Note: the PDK is modified. The flow below ran on IHP SG13G2 with a modified .lib file, in which the cells' delays, pin capacitances and power were randomly rescaled. The results are therefore not those of the original IHP SG13G2. The other PDK files (.lef, .gds, wire RC) are unchanged.

File: config.mk
export PLATFORM = ihp-sg13g2
export DESIGN_NAME = latent_sampler
export DESIGN_NICKNAME = d
export VERILOG_FILES = /design/src/rtl/latent_sampler.sv
export SDC_FILE = /design/constraint.sdc
export NUM_CORES = 1
export LEC_CHECK = 0
export BUFFER_PORTS_ARGS = -buffer_cell sg13g2_buf_2
export CAP_MARGIN = 20
export CORE_UTILIZATION = 57
export CTS_CLUSTER_SIZE = 6
export DETAILED_ROUTE_END_ITERATION = 8
export GPL_TIMING_DRIVEN = 0
export LIB_FILES = /design/modified/sg13g2_stdcell_typ_1p20V_25C.lib
export PLACE_DENSITY = 0.74
export SLEW_MARGIN = 5
export SYNTH_ARGS = -nofsm -noshare
export SYNTH_HDL_FRONTEND = slang
export SYNTH_SLANG_ARGS = --single-unit
File: constraint.sdc
create_clock -name clk -period 7.7 [get_ports clk]
set_input_delay 1.54 -clock clk [delete_from_list [all_inputs] [get_ports clk]]
set_output_delay 1.54 -clock clk [all_outputs]
set_load 0.1 [all_outputs]
File: src/rtl/latent_sampler.sv
// latent_sampler: reparameterisation stage z = mu + sigma * eps.
// eps is pseudo-Gaussian, built as the sum of three uniforms taken from a 16-bit Galois LFSR.
// The result is saturated to the signed word range.
//
// Ports:
//   clk, reset      - single rising-edge clock, synchronous active-high reset
//   y               - {sigma, mu}, each signed Q(BITSIZE-FRAC).FRAC
//   in_valid        - y is valid
//   in_ready        - stage can accept (high only while idle)
//   eps_zero        - captured at acceptance; forces eps used in z to zero
//   z               - registered sampled latent
//   eps_out         - registered eps generated for this sample (always reported)
//   out_valid       - z / eps_out valid
//   out_ready       - consumer accepts the output
module latent_sampler #(
    parameter int unsigned BITSIZE = 16,
    parameter int unsigned FRAC    = 12,
    parameter logic [15:0] SEED    = 16'hACE1
) (
    input  logic                   clk,
    input  logic                   reset,
    input  logic [2*BITSIZE-1:0]   y,
    input  logic                   in_valid,
    output logic                   in_ready,
    input  logic                   eps_zero,
    output logic [BITSIZE-1:0]     z,
    output logic [BITSIZE-1:0]     eps_out,
    output logic                   out_valid,
    input  logic                   out_ready
);

    localparam int unsigned LFSR_W   = 16;
    localparam int unsigned PROD_W   = 2 * BITSIZE;
    localparam int unsigned SUM_W    = 2 * BITSIZE + 1;
    localparam int unsigned HI_W     = SUM_W - BITSIZE + 1;
    localparam int unsigned GEN_LAST = 2;
    localparam logic [LFSR_W-1:0] LFSR_MASK = 16'hB400;
    // An all-zero LFSR would lock up, so a zero seed is replaced by 1.
    localparam logic [LFSR_W-1:0] SEED_EFF  = (SEED == 16'h0000) ? 16'h0001 : SEED;
    localparam logic [BITSIZE-1:0] SAT_MAX  = {1'b0, {(BITSIZE-1){1'b1}}};
    localparam logic [BITSIZE-1:0] SAT_MIN  = {1'b1, {(BITSIZE-1){1'b0}}};

    typedef enum logic [1:0] {
        S_IDLE = 2'd0,
        S_GEN  = 2'd1,
        S_MUL  = 2'd2,
        S_OUT  = 2'd3
    } state_t;

    state_t                      r_state;
    logic [LFSR_W-1:0]           r_lfsr;
    logic signed [BITSIZE-1:0]   r_acc;
    logic [1:0]                  r_count;
    logic signed [BITSIZE-1:0]   r_mu;
    logic signed [BITSIZE-1:0]   r_sigma;
    logic                        r_eps_zero;

    logic [LFSR_W-1:0]           w_lfsr_next;
    logic signed [LFSR_W-1:0]    w_term;
    logic signed [BITSIZE-1:0]   w_term_ext;
    logic signed [BITSIZE-1:0]   w_sigma_eff;
    logic signed [BITSIZE-1:0]   w_eps_eff;
    logic signed [PROD_W-1:0]    w_prod;
    logic signed [PROD_W-1:0]    w_scaled;
    logic signed [SUM_W-1:0]     w_sum;
    logic [HI_W-1:0]             w_sum_hi;
    logic [BITSIZE-1:0]          w_sat;

    // Right-shifting Galois LFSR step.
    assign w_lfsr_next = (r_lfsr >> 1) ^ (r_lfsr[0] ? LFSR_MASK : '0);

    // Signed LFSR value divided by 8: a uniform in [-1, 1) at FRAC = 12.
    assign w_term     = $signed(r_lfsr) >>> 3;
    assign w_term_ext = BITSIZE'(w_term);

    // Negative sigma is meaningless as a standard deviation; clamp it to 0.
    assign w_sigma_eff = r_sigma[BITSIZE-1] ? '0 : r_sigma;
    assign w_eps_eff   = r_eps_zero ? '0 : r_acc;

    assign w_prod   = PROD_W'(w_sigma_eff) * PROD_W'(w_eps_eff);
    assign w_scaled = w_prod >>> FRAC;
    assign w_sum    = SUM_W'(r_mu) + SUM_W'(w_scaled);

    // The sum fits the word when the bits above the word's sign bit are all copies of it.
    assign w_sum_hi = w_sum[SUM_W-1:BITSIZE-1];
    always_comb begin
        w_sat = w_sum[BITSIZE-1:0];
        if (w_sum_hi != '0 && w_sum_hi != '1) begin
            w_sat = w_sum[SUM_W-1] ? SAT_MIN : SAT_MAX;
        end
    end

    assign in_ready = (r_state == S_IDLE);

    // Control FSM and the datapath registers it drives.
    always_ff @(posedge clk) begin
        if (reset) begin
            r_state    <= S_IDLE;
            r_lfsr     <= SEED_EFF;
            r_acc      <= '0;
            r_count    <= '0;
            r_mu       <= '0;
            r_sigma    <= '0;
            r_eps_zero <= 1'b0;
            z          <= '0;
            eps_out    <= '0;
            out_valid  <= 1'b0;
        end else begin
            case (r_state)
                S_IDLE: begin
                    if (in_valid) begin
                        r_mu       <= $signed(y[BITSIZE*0 +: BITSIZE]);
                        r_sigma    <= $signed(y[BITSIZE*1 +: BITSIZE]);
                        r_eps_zero <= eps_zero;
                        r_acc      <= '0;
                        r_count    <= '0;
                        r_state    <= S_GEN;
                    end
                end
                S_GEN: begin
                    // The LFSR advances every GEN cycle, even when eps is forced to zero.
                    r_acc   <= r_acc + w_term_ext;
                    r_lfsr  <= w_lfsr_next;
                    r_count <= 2'(r_count + 2'd1);
                    if (r_count == 2'(GEN_LAST)) begin
                        r_state <= S_MUL;
                    end
                end
                S_MUL: begin
                    z         <= w_sat;
                    eps_out   <= r_acc;
                    out_valid <= 1'b1;
                    r_state   <= S_OUT;
                end
                S_OUT: begin
                    if (out_ready) begin
                        out_valid <= 1'b0;
                        r_state   <= S_IDLE;
                    end
                end
                default: begin
                    r_state <= S_IDLE;
                end
            endcase
        end
    end

endmodule

File: ihp-sg13g2_excerpts/config.mk
# From ihp-sg13g2/config.mk (excerpt)
# The design's config.mk overrides what is set with ?=.
export DONT_USE_CELLS += \
sg13g2_lgcp_1 \
sg13g2_sighold \
sg13g2_slgcp_1 \
sg13g2_dfrbp_2
export MIN_ROUTING_LAYER    ?= Metal2
export MAX_ROUTING_LAYER    ?= Metal5
File: ihp-sg13g2_excerpts/tech.lef
# From ihp-sg13g2/lef/sg13g2_tech.lef (excerpt)
LAYER Metal2
  TYPE ROUTING ;
  DIRECTION VERTICAL ;
  PITCH 0.48 ;
  WIDTH 0.20 ;
END Metal2
LAYER Metal3
  TYPE ROUTING ;
  DIRECTION HORIZONTAL ;
  PITCH 0.42 ;
  WIDTH 0.20 ;
END Metal3
LAYER Metal4
  TYPE ROUTING ;
  DIRECTION VERTICAL ;
  PITCH 0.48 ;
  WIDTH 0.20 ;
END Metal4
LAYER Metal5
  TYPE ROUTING ;
  DIRECTION HORIZONTAL ;
  PITCH 0.42 ;
  WIDTH 0.20 ;
END Metal5
# From ihp-sg13g2/lef/sg13g2_stdcell.lef (excerpt)
SITE CoreSite
  CLASS CORE ;
  SIZE 0.48 BY 3.78 ;
END CoreSite
File: ihp-sg13g2_excerpts/setRC.tcl
# From ihp-sg13g2/setRC.tcl (excerpt)
# Resistance in kohm and capacitance in pF, per um of wire. Final timing uses extracted values instead.
set_layer_rc -layer Metal2 -resistance 2.53519E-03 -capacitance 1.69121E-04
set_layer_rc -layer Metal3 -resistance 1.54329E-03 -capacitance 1.82832E-04
set_layer_rc -layer Metal4 -resistance 6.31424E-04 -capacitance 1.66454E-04
set_layer_rc -layer Metal5 -resistance 6.84051E-04 -capacitance 8.57431E-05
set_wire_rc -signal -resistance 2.07259E-03 -capacitance 1.73072E-04
set_wire_rc -clock -resistance 2.48603E-03 -capacitance 1.44812E-04
File: ihp-sg13g2_excerpts/modified/cells.lib
/* modified .lib (not the original values) */
/* Excerpt of the modified library that the flow read. It holds, for a selection of cell families,
   the type with the most instances after synthesis of the first run. It also covers part of the
   worst setup path after synthesis of the first run. Some of that path's arcs have their delay
   table, with only the index points near the path's slews and loads. Of an arc's conditions, only
   those that set its delay on the path are kept. The other tables are samples, cut to their first
   index points. Other cells, attributes and tables are omitted. */
/* /design/modified/sg13g2_stdcell_typ_1p20V_25C.lib (modified) */
library (sg13g2_stdcell_typ_1p20V_25C) {
  delay_model : table_lookup;
  capacitive_load_unit (1,pf);
  leakage_power_unit : "1pW";
  time_unit : "1ns";
  voltage_unit : "1V";
  nom_voltage : 1.2;
  power_lut_template (POWER_7x7ds1) {
    variable_1 : input_transition_time;
    variable_2 : total_output_net_capacitance;
  }
  lu_table_template (TIMING_DELAY_7x7ds1) {
    variable_1 : input_net_transition;
    variable_2 : total_output_net_capacitance;
  }
  power_lut_template (passive_POWER_7x1ds1) {
    variable_1 : input_transition_time;
  }
  cell (sg13g2_a21o_1) {
    area : 12.7008;
    pin (X) {
      direction : "output";
      function : "((A1*A2)+B1)";
      timing () {
        related_pin : "A2";
        timing_sense : positive_unate;
        timing_type : combinational;
        when : "!B1";
        cell_fall (TIMING_DELAY_7x7ds1) {
          index_1 ("0.0186, 0.0966");
          index_2 ("0.001, 0.0234");
          values ( \
            "0.0613373, 0.10067", \
            "0.0804004, 0.120135" \
          );
        }
      }
    }
    pin (A1) {
      direction : "input";
      capacitance : 0.00271758;
    }
    pin (A2) {
      direction : "input";
      capacitance : 0.00280734;
    }
    pin (B1) {
      direction : "input";
      capacitance : 0.00263163;
    }
  }
  cell (sg13g2_a21oi_1) {
    area : 9.072;
    cell_leakage_power : 148.82;
    pin (Y) {
      direction : "output";
      function : "!((A1*A2)+B1)";
    }
    pin (A1) {
      direction : "input";
      capacitance : 0.00301392;
    }
    pin (A2) {
      direction : "input";
      capacitance : 0.00304949;
    }
    pin (B1) {
      direction : "input";
      capacitance : 0.00287829;
    }
  }
  cell (sg13g2_and2_1) {
    area : 9.072;
    cell_leakage_power : 265.587;
    pin (X) {
      direction : "output";
      function : "(A*B)";
    }
    pin (A) {
      direction : "input";
      capacitance : 0.00274596;
    }
    pin (B) {
      direction : "input";
      capacitance : 0.00273901;
    }
  }
  cell (sg13g2_and3_1) {
    area : 12.7008;
    pin (X) {
      direction : "output";
      function : "(A*B*C)";
      timing () {
        related_pin : "B";
        timing_sense : positive_unate;
        timing_type : combinational;
        cell_fall (TIMING_DELAY_7x7ds1) {
          index_1 ("0.0186, 0.0966");
          index_2 ("0.001, 0.0234, 0.039");
          values ( \
            "0.051213, 0.096174, 0.123672", \
            "0.0799484, 0.125727, 0.153249" \
          );
        }
      }
    }
    pin (A) {
      direction : "input";
      capacitance : 0.00273858;
    }
    pin (B) {
      direction : "input";
      capacitance : 0.00271556;
    }
    pin (C) {
      direction : "input";
      capacitance : 0.00272428;
    }
  }
  cell (sg13g2_buf_1) {
    area : 7.2576;
    cell_leakage_power : 190.848;
    pin (X) {
      direction : "output";
      function : "A";
    }
    pin (A) {
      direction : "input";
      capacitance : 0.00291977;
    }
  }
  cell (sg13g2_buf_8) {
    area : 23.5872;
    pin (X) {
      direction : "output";
      function : "A";
      timing () {
        related_pin : "A";
        timing_sense : positive_unate;
        timing_type : combinational;
        cell_fall (TIMING_DELAY_7x7ds1) {
          index_1 ("0.0186, 0.0966, 0.174");
          index_2 ("0.001, 0.1872");
          values ( \
            "0.0371941, 0.0758646", \
            "0.0591168, 0.0985011", \
            "0.0737128, 0.114374" \
          );
        }
      }
    }
    pin (A) {
      direction : "input";
      capacitance : 0.0110499;
    }
  }
  cell (sg13g2_dfrbpq_1) {
    area : 48.9888;
    cell_leakage_power : 857.667;
    pin (Q) {
      direction : "output";
      function : "IQ";
      timing () {
        related_pin : "CLK";
        timing_sense : non_unate;
        timing_type : rising_edge;
        cell_fall (TIMING_DELAY_7x7ds1) {
          index_1 ("0.0186, 0.0966, 0.174");
          index_2 ("0.001, 0.0234, 0.039");
          values ( \
            "0.100285, 0.135927, 0.158425", \
            "0.124731, 0.160454, 0.183042", \
            "0.141165, 0.17687, 0.199432" \
          );
        }
      }
    }
    pin (CLK) {
      direction : "input";
      capacitance : 0.00254811;
      internal_power () {
        rise_power (passive_POWER_7x1ds1) {
          index_1 ("0.0186, 0.0966");
          values ( \
            "0.0117096, 0.0113001" \
          );
        }
      }
    }
    pin (D) {
      direction : "input";
      capacitance : 0.00130605;
    }
    pin (RESET_B) {
      direction : "input";
      capacitance : 0.00467973;
    }
    ff (IQ,IQN) {
      clear : "RESET_B'";
      clocked_on : "CLK";
      next_state : "D";
    }
  }
  cell (sg13g2_inv_1) {
    area : 5.4432;
    cell_leakage_power : 91.9847;
    pin (Y) {
      direction : "output";
      function : "!(A)";
      timing () {
        related_pin : "A";
        timing_sense : negative_unate;
        timing_type : combinational;
        cell_rise (TIMING_DELAY_7x7ds1) {
          index_1 ("0.0186, 0.0966");
          index_2 ("0.001, 0.0234");
          values ( \
            "0.01748, 0.0721624", \
            "0.0338584, 0.108272" \
          );
        }
      }
    }
    pin (A) {
      direction : "input";
      capacitance : 0.00349829;
    }
  }
  cell (sg13g2_mux2_1) {
    area : 18.144;
    cell_leakage_power : 667.579;
    pin (X) {
      direction : "output";
      function : "(!S*A0)+(S*A1)";
      timing () {
        related_pin : "S";
        timing_sense : negative_unate;
        timing_type : combinational;
        when : "(A0 * !A1)";
        cell_fall (TIMING_DELAY_7x7ds1) {
          index_1 ("0.0966, 0.174");
          index_2 ("0.001, 0.0234");
          values ( \
            "0.159953, 0.221337", \
            "0.179737, 0.241012" \
          );
        }
      }
    }
    pin (A0) {
      direction : "input";
      capacitance : 0.00258591;
    }
    pin (A1) {
      direction : "input";
      capacitance : 0.00268269;
    }
    pin (S) {
      direction : "input";
      capacitance : 0.00469679;
    }
  }
  cell (sg13g2_nand2_1) {
    area : 7.2576;
    cell_leakage_power : 202.302;
    pin (Y) {
      direction : "output";
      function : "!(A*B)";
      internal_power () {
        related_pin : "B";
        rise_power (POWER_7x7ds1) {
          index_1 ("0.0186, 0.0966");
          index_2 ("0.001, 0.0234, 0.039");
          values ( \
            "0.00209078, 0.00224892, 0.00222247", \
            "0.00192727, 0.00210301, 0.00210858" \
          );
        }
      }
    }
    pin (A) {
      direction : "input";
      capacitance : 0.00305909;
    }
    pin (B) {
      direction : "input";
      capacitance : 0.00315681;
    }
  }
  cell (sg13g2_nand2b_1) {
    area : 9.072;
    pin (Y) {
      direction : "output";
      function : "!(!A_N*B)";
      timing () {
        related_pin : "A_N";
        timing_sense : positive_unate;
        timing_type : combinational;
        cell_fall (TIMING_DELAY_7x7ds1) {
          index_1 ("0.0186, 0.0966");
          index_2 ("0.001, 0.0234");
          values ( \
            "0.0438552, 0.11108", \
            "0.0664007, 0.134041" \
          );
        }
      }
    }
    pin (A_N) {
      direction : "input";
      capacitance : 0.00237671;
    }
    pin (B) {
      direction : "input";
      capacitance : 0.00320689;
    }
  }
  cell (sg13g2_nor2_1) {
    area : 7.2576;
    cell_leakage_power : 131.848;
    pin (Y) {
      direction : "output";
      function : "!(A+B)";
      timing () {
        related_pin : "B";
        timing_sense : negative_unate;
        timing_type : combinational;
        cell_rise (TIMING_DELAY_7x7ds1) {
          index_1 ("0.0186, 0.0966");
          index_2 ("0.001, 0.0234");
          values ( \
            "0.0244562, 0.11584", \
            "0.0402396, 0.1402" \
          );
        }
      }
    }
    pin (A) {
      direction : "input";
      capacitance : 0.00352719;
    }
    pin (B) {
      direction : "input";
      capacitance : 0.00338611;
    }
  }
  cell (sg13g2_o21ai_1) {
    area : 9.072;
    cell_leakage_power : 305.202;
    pin (Y) {
      direction : "output";
      function : "!((A1+A2)*B1)";
      timing () {
        related_pin : "B1";
        timing_sense : negative_unate;
        timing_type : combinational;
        when : "(!A1 * A2)";
        cell_rise (TIMING_DELAY_7x7ds1) {
          index_1 ("0.0186, 0.0966");
          index_2 ("0.001, 0.0234");
          values ( \
            "0.0196585, 0.0778973", \
            "0.037494, 0.110442" \
          );
        }
      }
    }
    pin (A1) {
      direction : "input";
      capacitance : 0.00310183;
    }
    pin (A2) {
      direction : "input";
      capacitance : 0.00307335;
    }
    pin (B1) {
      direction : "input";
      capacitance : 0.00295286;
    }
  }
  cell (sg13g2_or2_1) {
    area : 9.072;
    cell_leakage_power : 289.535;
    pin (X) {
      direction : "output";
      function : "(A+B)";
      timing () {
        related_pin : "A";
        timing_sense : positive_unate;
        timing_type : combinational;
        cell_rise (TIMING_DELAY_7x7ds1) {
          index_1 ("0.0186, 0.0966, 0.174");
          index_2 ("0.001, 0.0234, 0.039");
          values ( \
            "0.043966, 0.095426, 0.129304", \
            "0.0729537, 0.124822, 0.158741", \
            "0.0916477, 0.144194, 0.178081" \
          );
        }
      }
    }
    pin (A) {
      direction : "input";
      capacitance : 0.002765;
    }
    pin (B) {
      direction : "input";
      capacitance : 0.00257277;
    }
  }
  cell (sg13g2_tiehi) {
    area : 7.2576;
    cell_leakage_power : 145.746;
    pin (L_HI) {
      direction : "output";
      function : "1";
    }
  }
  cell (sg13g2_xnor2_1) {
    area : 14.5152;
    cell_leakage_power : 260.988;
    pin (Y) {
      direction : "output";
      function : "!(A^B)";
      internal_power () {
        related_pin : "B";
        rise_power (POWER_7x7ds1) {
          index_1 ("0.0186, 0.0966, 0.174");
          index_2 ("0.001, 0.0234");
          values ( \
            "0.0046137, 0.00459453", \
            "0.00441813, 0.00450957", \
            "0.00442137, 0.00451765" \
          );
        }
      }
    }
    pin (A) {
      direction : "input";
      capacitance : 0.00685858;
    }
    pin (B) {
      direction : "input";
      capacitance : 0.00620774;
    }
  }
  cell (sg13g2_xor2_1) {
    area : 14.5152;
    pin (X) {
      direction : "output";
      function : "(A^B)";
      timing () {
        related_pin : "A";
        timing_sense : positive_unate;
        timing_type : combinational;
        when : "!B";
        cell_rise (TIMING_DELAY_7x7ds1) {
          index_1 ("0.0186, 0.0966, 0.174");
          index_2 ("0.001, 0.0234");
          values ( \
            "0.0754272, 0.215922", \
            "0.114137, 0.25392", \
            "0.140293, 0.279412" \
          );
        }
      }
    }
    pin (A) {
      direction : "input";
      capacitance : 0.00700923;
    }
    pin (B) {
      direction : "input";
      capacitance : 0.00626544;
    }
  }
}
The following results are with the modified .lib, not the original.
-- Use of the excerpt's cells after synthesis of the first run
- instances and area (cell ; count ; area of all instances (um^2)):
    nand2_1 ; 502 ; 3643.3
    nor2_1 ; 287 ; 2082.9
    xnor2_1 ; 280 ; 4064.3
    a21oi_1 ; 253 ; 2295.2
    buf_1 ; 227 ; 1647.5
    o21ai_1 ; 212 ; 1923.3
    xor2_1 ; 155 ; 2249.9
    dfrbpq_1 ; 102 ; 4996.9
    nand2b_1 ; 80 ; 725.8
    inv_1 ; 80 ; 435.5
    and2_1 ; 60 ; 544.3
    or2_1 ; 50 ; 453.6
    a21o_1 ; 46 ; 584.2
    mux2_1 ; 35 ; 635.0
    and3_1 ; 12 ; 152.4
    buf_8 ; 9 ; 212.3
    tiehi ; 1 ; 7.3
    types not in the excerpt (21) ; 457 ; 4912.7
    all cells ; 2848 ; 31566.3

-- Cell delays on the worst setup path before layout of the first run
No wires, ideal clock.
- path type: flip-flop to flip-flop
- launch clock arrival: 0.0000 ns
- arc by arc (cell ; pins ; edges ; slew at the input (ns) ; load capacitance (pF) ; cell delay (ns) ; output arrival (ns)):
    dfrbpq_1 ; CLK to Q ; rise to fall ; 0.0000 ; 0.0109 ; 0.1101 ; 0.1101
    buf_8 ; A to X ; fall to fall ; 0.0278 ; 0.0210 ; 0.0439 ; 0.1541
    nand2_1 ; A to Y ; fall to rise ; 0.0140 ; 0.0064 ; 0.0256 ; 0.1797
    xor2_1 ; B to X ; rise to rise ; 0.0277 ; 0.0103 ; 0.1384 ; 0.3180
    xor2_1 ; A to X ; rise to rise ; 0.1180 ; 0.0131 ; 0.1969 ; 0.5149
    xor2_1 ; B to X ; rise to rise ; 0.1472 ; 0.0062 ; 0.1582 ; 0.6731
    xnor2_1 ; B to Y ; rise to fall ; 0.0942 ; 0.0068 ; 0.0989 ; 0.7719
    nor2_1 ; B to Y ; fall to rise ; 0.0691 ; 0.0100 ; 0.0736 ; 0.8456
    xnor2_1 ; A to Y ; rise to rise ; 0.0736 ; 0.0156 ; 0.1700 ; 1.0156
    xor2_1 ; B to X ; rise to rise ; 0.1699 ; 0.0154 ; 0.2210 ; 1.2366
    xnor2_1 ; B to Y ; rise to rise ; 0.1630 ; 0.0126 ; 0.1795 ; 1.4161
    xor2_1 ; B to X ; rise to rise ; 0.1578 ; 0.0069 ; 0.1653 ; 1.5814
    [... 18 more ...] ; - ; - ; - ; - ; - ; -
    nand2b_1 ; A_N to Y ; fall to fall ; 0.0244 ; 0.0058 ; 0.0598 ; 3.1920
    a21o_1 ; A2 to X ; fall to fall ; 0.0345 ; 0.0086 ; 0.0786 ; 3.2706
    a221oi_1 ; B1 to Y ; fall to rise ; 0.0267 ; 0.0050 ; 0.0817 ; 3.3523
    buf_4 ; A to X ; rise to rise ; 0.0805 ; 0.0147 ; 0.0680 ; 3.4204
    xnor2_1 ; A to Y ; rise to rise ; 0.0204 ; 0.0108 ; 0.1182 ; 3.5386
    mux2_1 ; S to X ; rise to fall ; 0.1352 ; 0.0028 ; 0.1746 ; 3.7132
    a21o_1 ; A2 to X ; fall to fall ; 0.0324 ; 0.0046 ; 0.0710 ; 3.7842
    buf_4 ; A to X ; fall to fall ; 0.0196 ; 0.0115 ; 0.0414 ; 3.8257
    o21ai_1 ; B1 to Y ; fall to rise ; 0.0142 ; 0.0050 ; 0.0288 ; 3.8545
    buf_4 ; A to X ; rise to rise ; 0.0666 ; 0.0278 ; 0.0700 ; 3.9245
    nand3_1 ; A to Y ; rise to fall ; 0.0273 ; 0.0027 ; 0.0399 ; 3.9644
    and3_1 ; B to X ; fall to fall ; 0.0378 ; 0.0013 ; 0.0589 ; 4.0233
- data arrival time: 4.0233 ns
- required time: 7.6249 ns
- path slack: 3.6016 ns

The following results are with the modified .lib, not the original.
==> results of run 1 <==
-- area by class of cell --
class / instances / area [sq um] / area share
Buffer: 274 / 2292 / 0.06604
Timing Repair Buffer: 200 / 1579 / 0.04549
Multi-Input combinational cell: 2391 / 23840 / 0.6869
Clock buffer: 27 / 821.9 / 0.02369
Sequential cell: 102 / 4997 / 0.1440
Inverter: 80 / 435.5 / 0.01255
Tie cell: 102 / 740.3 / 0.02133
-- synth_stat cells (35+ instances only) --
| cell | n | share of area |
|---|---|---|
| and2_1 | 60 | 0.017 |
| a221oi_1 | 38 | 0.017 |
| nand2_1 | 502 | 0.12 |
| nor2b_1 | 54 | 0.016 |
| nand2b_1 | 80 | 0.023 |
| o21ai_1 | 212 | 0.061 |
| a21oi_1 | 253 | 0.073 |
| a22oi_1 | 66 | 0.023 |
| nor2_1 | 287 | 0.066 |
| or2_1 | 50 | 0.014 |
| xor2_1 | 155 | 0.071 |
| inv_1 | 80 | 0.014 |
| mux2_1 | 35 | 0.020 |
| dfrbpq_1 | 102 | 0.16 |
| buf_1 | 227 | 0.052 |
| a21o_1 | 46 | 0.019 |
| nand3_1 | 101 | 0.029 |
| nor3_1 | 56 | 0.016 |
| xnor2_1 | 280 | 0.13 |
-- path summary, 6_finish.rpt --
kind / startpoint / end / slack (ns) / depth (start not counted)
worst max-delay path: r_eps_zero / z[14] / 1.91 / 51
worst max register to register: r_eps_zero / z[14] / 1.91 / 51
worst min register to register: eps_out[0] / eps_out[0] / 0.18 / 2
worst min-delay path: eps_out[0] / eps_out[0] / 0.18 / 2
-- power by group through the flow --
stage          registers (mW)  clock network (mW)  logic (mW)
6_report                0.801               0.447       0.600
2_1_floorplan           0.804                   0       0.407
3_5_place_dp            0.804                   0       0.583
3_3_place_gp            0.804                   0       0.538
5_1_grt                 0.802               0.479       0.654
4_1_cts                 0.800               0.455       0.586
-- critical path, delay by kind of cell, from the launching register on --
family / cells / cell delay [ns]
mux: 1 / 0.11
xor+xnor: 7 / 1.46
simple gates: 14 / 1.29
compound gates: 6 / 0.36
flops: 1 / 0.11
buf+inv: 23 / 2.35
-- flip-flops by register name, summed over array words and instances, names as in the netlist --
| signal | flops |
|---|---|
| r_eps_zero | 1 |
| r_lfsr | 16 |
| z | 16 |
| r_acc | 16 |
| r_mu | 16 |
| r_sigma | 16 |
| out_valid | 1 |
| r_state | 2 |
| r_count | 2 |
| eps_out | 16 |
-- layer usage --
layer / up-vias / GRT usage / wire, microns
Metal1: 10020 / - / -
Metal2: 9073 / 0.3617 / 38800
Metal3: 1289 / 0.2420 / 36790
Metal4: 107 / 0.02405 / 10300
Metal5: - / 0.003783 / 1244
-- per-stage QoR --
stage / std cells / instance area [sq um] / power (mW) / hold WS [ns]
floorplan: 2949 / 32300 / 1.211 / 0.1705
global placement: 3019 / 32940 / 1.341 / 0.1795
detailed placement: 3149 / 33880 / 1.387 / 0.1829
CTS: 3176 / 34700 / 1.841 / 0.1862
global route: 3176 / 34700 / 1.934 / 0.1922
finish: 3176 / 34700 / 1.848 / 0.1842
-- cells by family after synthesis --
group | after synthesis
muxes | 35
xor gates and xnor gates | 435
buffers and inverters | 354
and+or+nand+nor | 1299
DFF | 102
other | 1
AOI/OAI and AO/OA | 622
==> impl_results.md, run 1 <==
- CTS-repair resized insts: 0
- Min Tclk post-route: 5.791 ns
- Die Ht: 270.3 microns
- Synth-to-layout area growth: 9.926%
- CP Capture Type: flop
- Share of layout cells above drive strength 1: 0.05038
- Compound-Gate Fraction of Synth Area: 0.1955
- CTS Buf Count: 17
- Post-DP HPWL: 72930 microns
- Sw Pwr: 626.9 uW
- Synthesized cell area: 31570 sq um
- Sw Share: 0.3393
- Simple-Gate Fraction of Synth Area: 0.3394
- Drt wl/cell: 27.44 microns
- Pins Over Slew Limit: 0
- Sequential share of the synthesized area: 0.1583
- Tap cell count: 0
- PwrDens: 53.24 nW/um^2
- RSZ-0062 raised after global routing: false
- Synth warnings: 1
- Cell-internal power: 1.218 mW
- Die Area: 73080 sq um
- Initial Util: 0.5833
- Post-Synthesis Cells: 2848
- Final worst slack: 1.909 ns
- Post-synthesis register bit count: 102
- Diodes inserted: 0
- Die extent in x: 270.3 microns
- H-tree depth reported by CTS: 4
- Ports: 71
- Most frequent cells in the layout: nand2_1, buf_1, nor2_1
- Crit Path Category: reg -> reg
- Maxcap violations: 0
- Total clock sinks: 102
- Filler cells: 3106
- Via/cell ratio: 6.451
- Router iterations before antenna repair: 5
- Tcrit/Tclk final: 0.7520
- Reg power frac: 0.433
- Mux cell area share after synthesis: 0.02012
- Drt initial violations: 1784
- Critical Path Source Type: flop
- Placer Congestion: 0.5900
- CTS max path bufs: 2
- Largest family of logic cells by synthesized area: simple AND/OR/NAND/NOR gates
- IO Port Bufs: 70
- Root buffer selected by CTS: buf_8
- Main synth FF type: dfrbpq_1
- Initial antenna violation count: 0
- Fmax: 172.7 MHz
- Tightest Hold Check Type: reg -> reg
- Post-route setup TNS: 0 ns
- Routed WL: 87140 microns
- Slew headroom: 0.8570
- Clock skew: 0.01365 ns
- Largest net degree at the start of global routing: 17
- Data required, critical path: 7.82 ns
- Post-synth cell types: 38
- Clock Power Share: 0.242
- CTS tree: built
- Final core utilization: 0.6412
- Post CTS Setup Buffer Count: 0
- Row count: 61
- Portion of total power attributed to combinational logic: 0.325
- Worst path arrival time: 5.91 ns
- Final Net Count: 3205
- Final setup viols: 0
- Leak: 3038 nW
- Vias post-DR: 20490
- DP Worst Slack: 2.014 ns
- Slowest-stage cell, CP: xnor2_1
- Final hold vios: 0
- Outcome: finished, violations left
- Maximum fanout along the worst path: 8
- Worst VDD drop: 1.265 mV
- Core box area: 54120 sq um
- # DRC: 0
- Total gr overflow: 0
- Max-fanout violation count: 1
- First-pass GRT wire length: 131500 microns
- Commonest non-fill, non-tap cell in the layout: nand2_1
- Clock insertion delay at the later pin of the skew report: 0.20 ns
- Vias in the first global route: 18900
- Delay of the slowest cell on the worst path: 0.29 ns
- Reg clk slew, reported paths: 0.02 ns
- Tightest Pin Transition: 0.3585 ns
- Syn Area/Cell: 11.08 sq um
- Cell mode on critical path: buf_1
- DRT antenna net count: 0
- Xor/xnor share of the synthesized area: 0.2000
- Failing checks: fanout limit
- Total GRT Usage: 0.1545
- Hold Buf Count CTS: 0
(Power assumes the default switching activity.)
==> run 2: changes to the inputs <==
Clock period 7.7 ns to 6 ns, I/O delays scaled along.
The following results are with the modified .lib, not the original.
==> impl_results.md, run 2 (same netlist as run 1, synthesis figures left out) <==
- Outcome: finished, violations left
- Failing checks: fanout limit
- Drt initial violations: 1721 (-3.5%)
- Routed WL: 87420 microns (+0.32%)
- Placer Congestion: 0.5900 (unchanged)
- Critical R2R Capture: z[14]
- Initial Util: 0.5833 (unchanged)
- Total clock sinks: 102 (unchanged)
- Total gr overflow: 0 (unchanged)
- PwrDens: 68.31 nW/um^2 (+28%)
- Maximum fanout along the worst path: 8 (unchanged)
- Vias in the first global route: 18900 (unchanged)
- Share of layout cells above drive strength 1: 0.05181 (+0.001428)
- Most frequent cells in the layout: nand2_1, buf_1, nor2_1
- Maxcap violations: 0 (unchanged)
- Total GRT Usage: 0.1545 (unchanged)
- Drt wl/cell: 27.45 microns (about the same)
- Die extent in x: 270.3 microns (unchanged)
- CTS Buf Count: 17 (unchanged)
- IO Port Bufs: 70 (unchanged)
- Leak: 3024 nW (-0.47%)
- First-pass GRT wire length: 131500 microns (unchanged)
- CP Capture Type: flop
- Tap cell count: 0 (unchanged)
- RR Startpoint: r_eps_zero
- DRT Metal2 WL: 39420 microns (+1.6%)
- Pins Over Slew Limit: 0 (unchanged)
- WP buf/inv: 25 (+8.7%)
- Delay of the slowest cell on the worst path: 0.27 ns (-0.02 ns)
- Commonest non-fill, non-tap cell in the layout: nand2_1
- Synth-to-layout area growth: 10.18%
- Hold Path End: eps_out[0]
- R2R depth: 53 (+3.9%)
- Final hold vios: 0 (unchanged)
- Slew headroom: 0.8590 (+0.001978)
- # DRC: 0 (unchanged)
- Tightest Pin Transition: 0.3535 ns (-0.004961 ns)
- Die Area: 73080 sq um (unchanged)
- Vias post-DR: 20460 (-0.14%)
- Data required, critical path: 6.12 ns (-1.70 ns)
- Worst VDD drop: 2.443 mV (+93%)
- CTS-repair resized insts: 0 (unchanged)
- Clock skew: 0.01325 ns (-0.0004012 ns)
- Post-DP HPWL: 72930 microns (unchanged)
- Worst path arrival time: 5.74 ns (-0.17 ns)
- Final Net Count: 3214 (+0.28%)
- Final core utilization: 0.6427 (+0.001475)
- CTS max path bufs: 2 (unchanged)
- Slowest-stage cell, CP: xor2_1
- Wire length on Metal4: 9916 microns (-3.7%)
- Initial antenna violation count: 0 (unchanged)
- DRT antenna net count: 0 (unchanged)
- Ports: 71 (unchanged)
- Core box area: 54120 sq um (unchanged)
- Crit Path Category: reg -> reg
- Final setup viols: 0 (unchanged)
- Diodes inserted: 0 (unchanged)
- Die Ht: 270.3 microns (unchanged)
- Via/cell ratio: 6.424 (-0.42%)
- Kind of cell adding the most delay to the critical path: buffers and inverters
- Router iterations before antenna repair: 5 (unchanged)
- Hold Crit Depth: 2 (unchanged)
- Cell mode on critical path: buf_1
- Largest net degree at the start of global routing: 17 (unchanged)
- Critical Path Source Type: flop
- Post-route setup TNS: 0 ns (unchanged)
- Tcrit/Tclk final: 0.9361 (+0.1840)
- Root buffer selected by CTS: buf_8
- H-tree depth reported by CTS: 4 (unchanged)
- Hold Path Origin: eps_out[0]
- Tightest Hold Check Type: reg -> reg
- Max-fanout violation count: 1 (unchanged)
- Fmax: 178.1 MHz (+3.1%)
- FF-to-FF setup slack: 0.38 ns (-1.53 ns)
- Reg clk slew, reported paths: 0.02 ns (about the same)
- Clock insertion delay at the later pin of the skew report: 0.20 ns (about the same)
- Metal3 WL post-DR: 37010 microns (+0.59%)
- CTS tree: built
- Min Tclk post-route: 5.616 ns (-0.1742 ns)
- Row count: 61 (unchanged)
[run 2: cell types whose count changed in the layout (fill, tap and decap cells not counted)]
cell   previous run  this run
buf_2            92        96
buf_1           367       371
buf_4            16        17
[run 2: worst register-to-register path, delay by kind of cell (launching register included)]
kind	cells	stage delay [ns]
simple gates	14	1.30
compound gates	6	0.36
mux	1	0.11
flops	1	0.11
buf+inv	25	2.54
xor+xnor	7	1.14
[run 2: per-layer routing]
layer   share of wire  track usage  vias to the layer above
Metal5          0.012     0.003783                        -
Metal4           0.11      0.02405                       85
Metal3           0.42       0.2420                     1252
Metal2           0.45       0.3617                     9075
Metal1              -            -                    10050
[run 2: where the power goes]
| group | switching (mW) | total, mW | internal [mW] |
|---|---|---|---|
| sequential | 0.0128 | 1.03 | 1.01 |
| combinational | 0.553 | 0.776 | 0.223 |
| clock | 0.241 | 0.572 | 0.328 |
| total | 0.807 | 2.38 | 1.57 |
[run 2: layout make-up]
| cell class | count | area (sq um) |
|---|---|---|
| repair buffers | 209 | 1658 |
| flip-flops and latches | 102 | 4997 |
| plain buffers | 274 | 2292 |
| fillers | 3108 | 19340 |
| tie cells | 102 | 740.3 |
| inverters | 80 | 435.5 |
| clock buffers | 27 | 821.9 |
| multi-input cells | 2391 | 23840 |
[run 2: how the worst max path moves through the flow]
stage | slack [ns] | end | startpoint | depth (start not counted)
2_1_floorplan | 1.90 | z[14] | r_sigma[10] | 41
3_3_place_gp | 1.01 | z[8] | r_acc[5] | 41
3_5_place_dp | 0.31 | z[14] | r_eps_zero | 51
4_1_cts | 0.28 | z[1] | r_eps_zero | 51
5_1_grt | -0.006 | z[14] | r_eps_zero | 53
6_report | 0.38 | z[14] | r_eps_zero | 53
[run 2: timing repair]
action	CTS	global route
hold buffers	0	0
setup buffers	0	9
endpoints found under the setup margin	0	15
[run 2: metrics by stage]
stage	power, mW	hold slack (ns)	instance area (sq um)	worst slack [ns]	instances
finish	2.376	0.1842	34780	0.3836	3185
detailed placement	1.780	0.1829	33880	0.3142	3149
global route	2.487	0.1922	34780	-0.005959	3185
floorplan	1.554	0.1705	32300	1.902	2949
CTS	2.362	0.1862	34700	0.2763	3176
global placement	1.721	0.1795	32940	1.013	3019
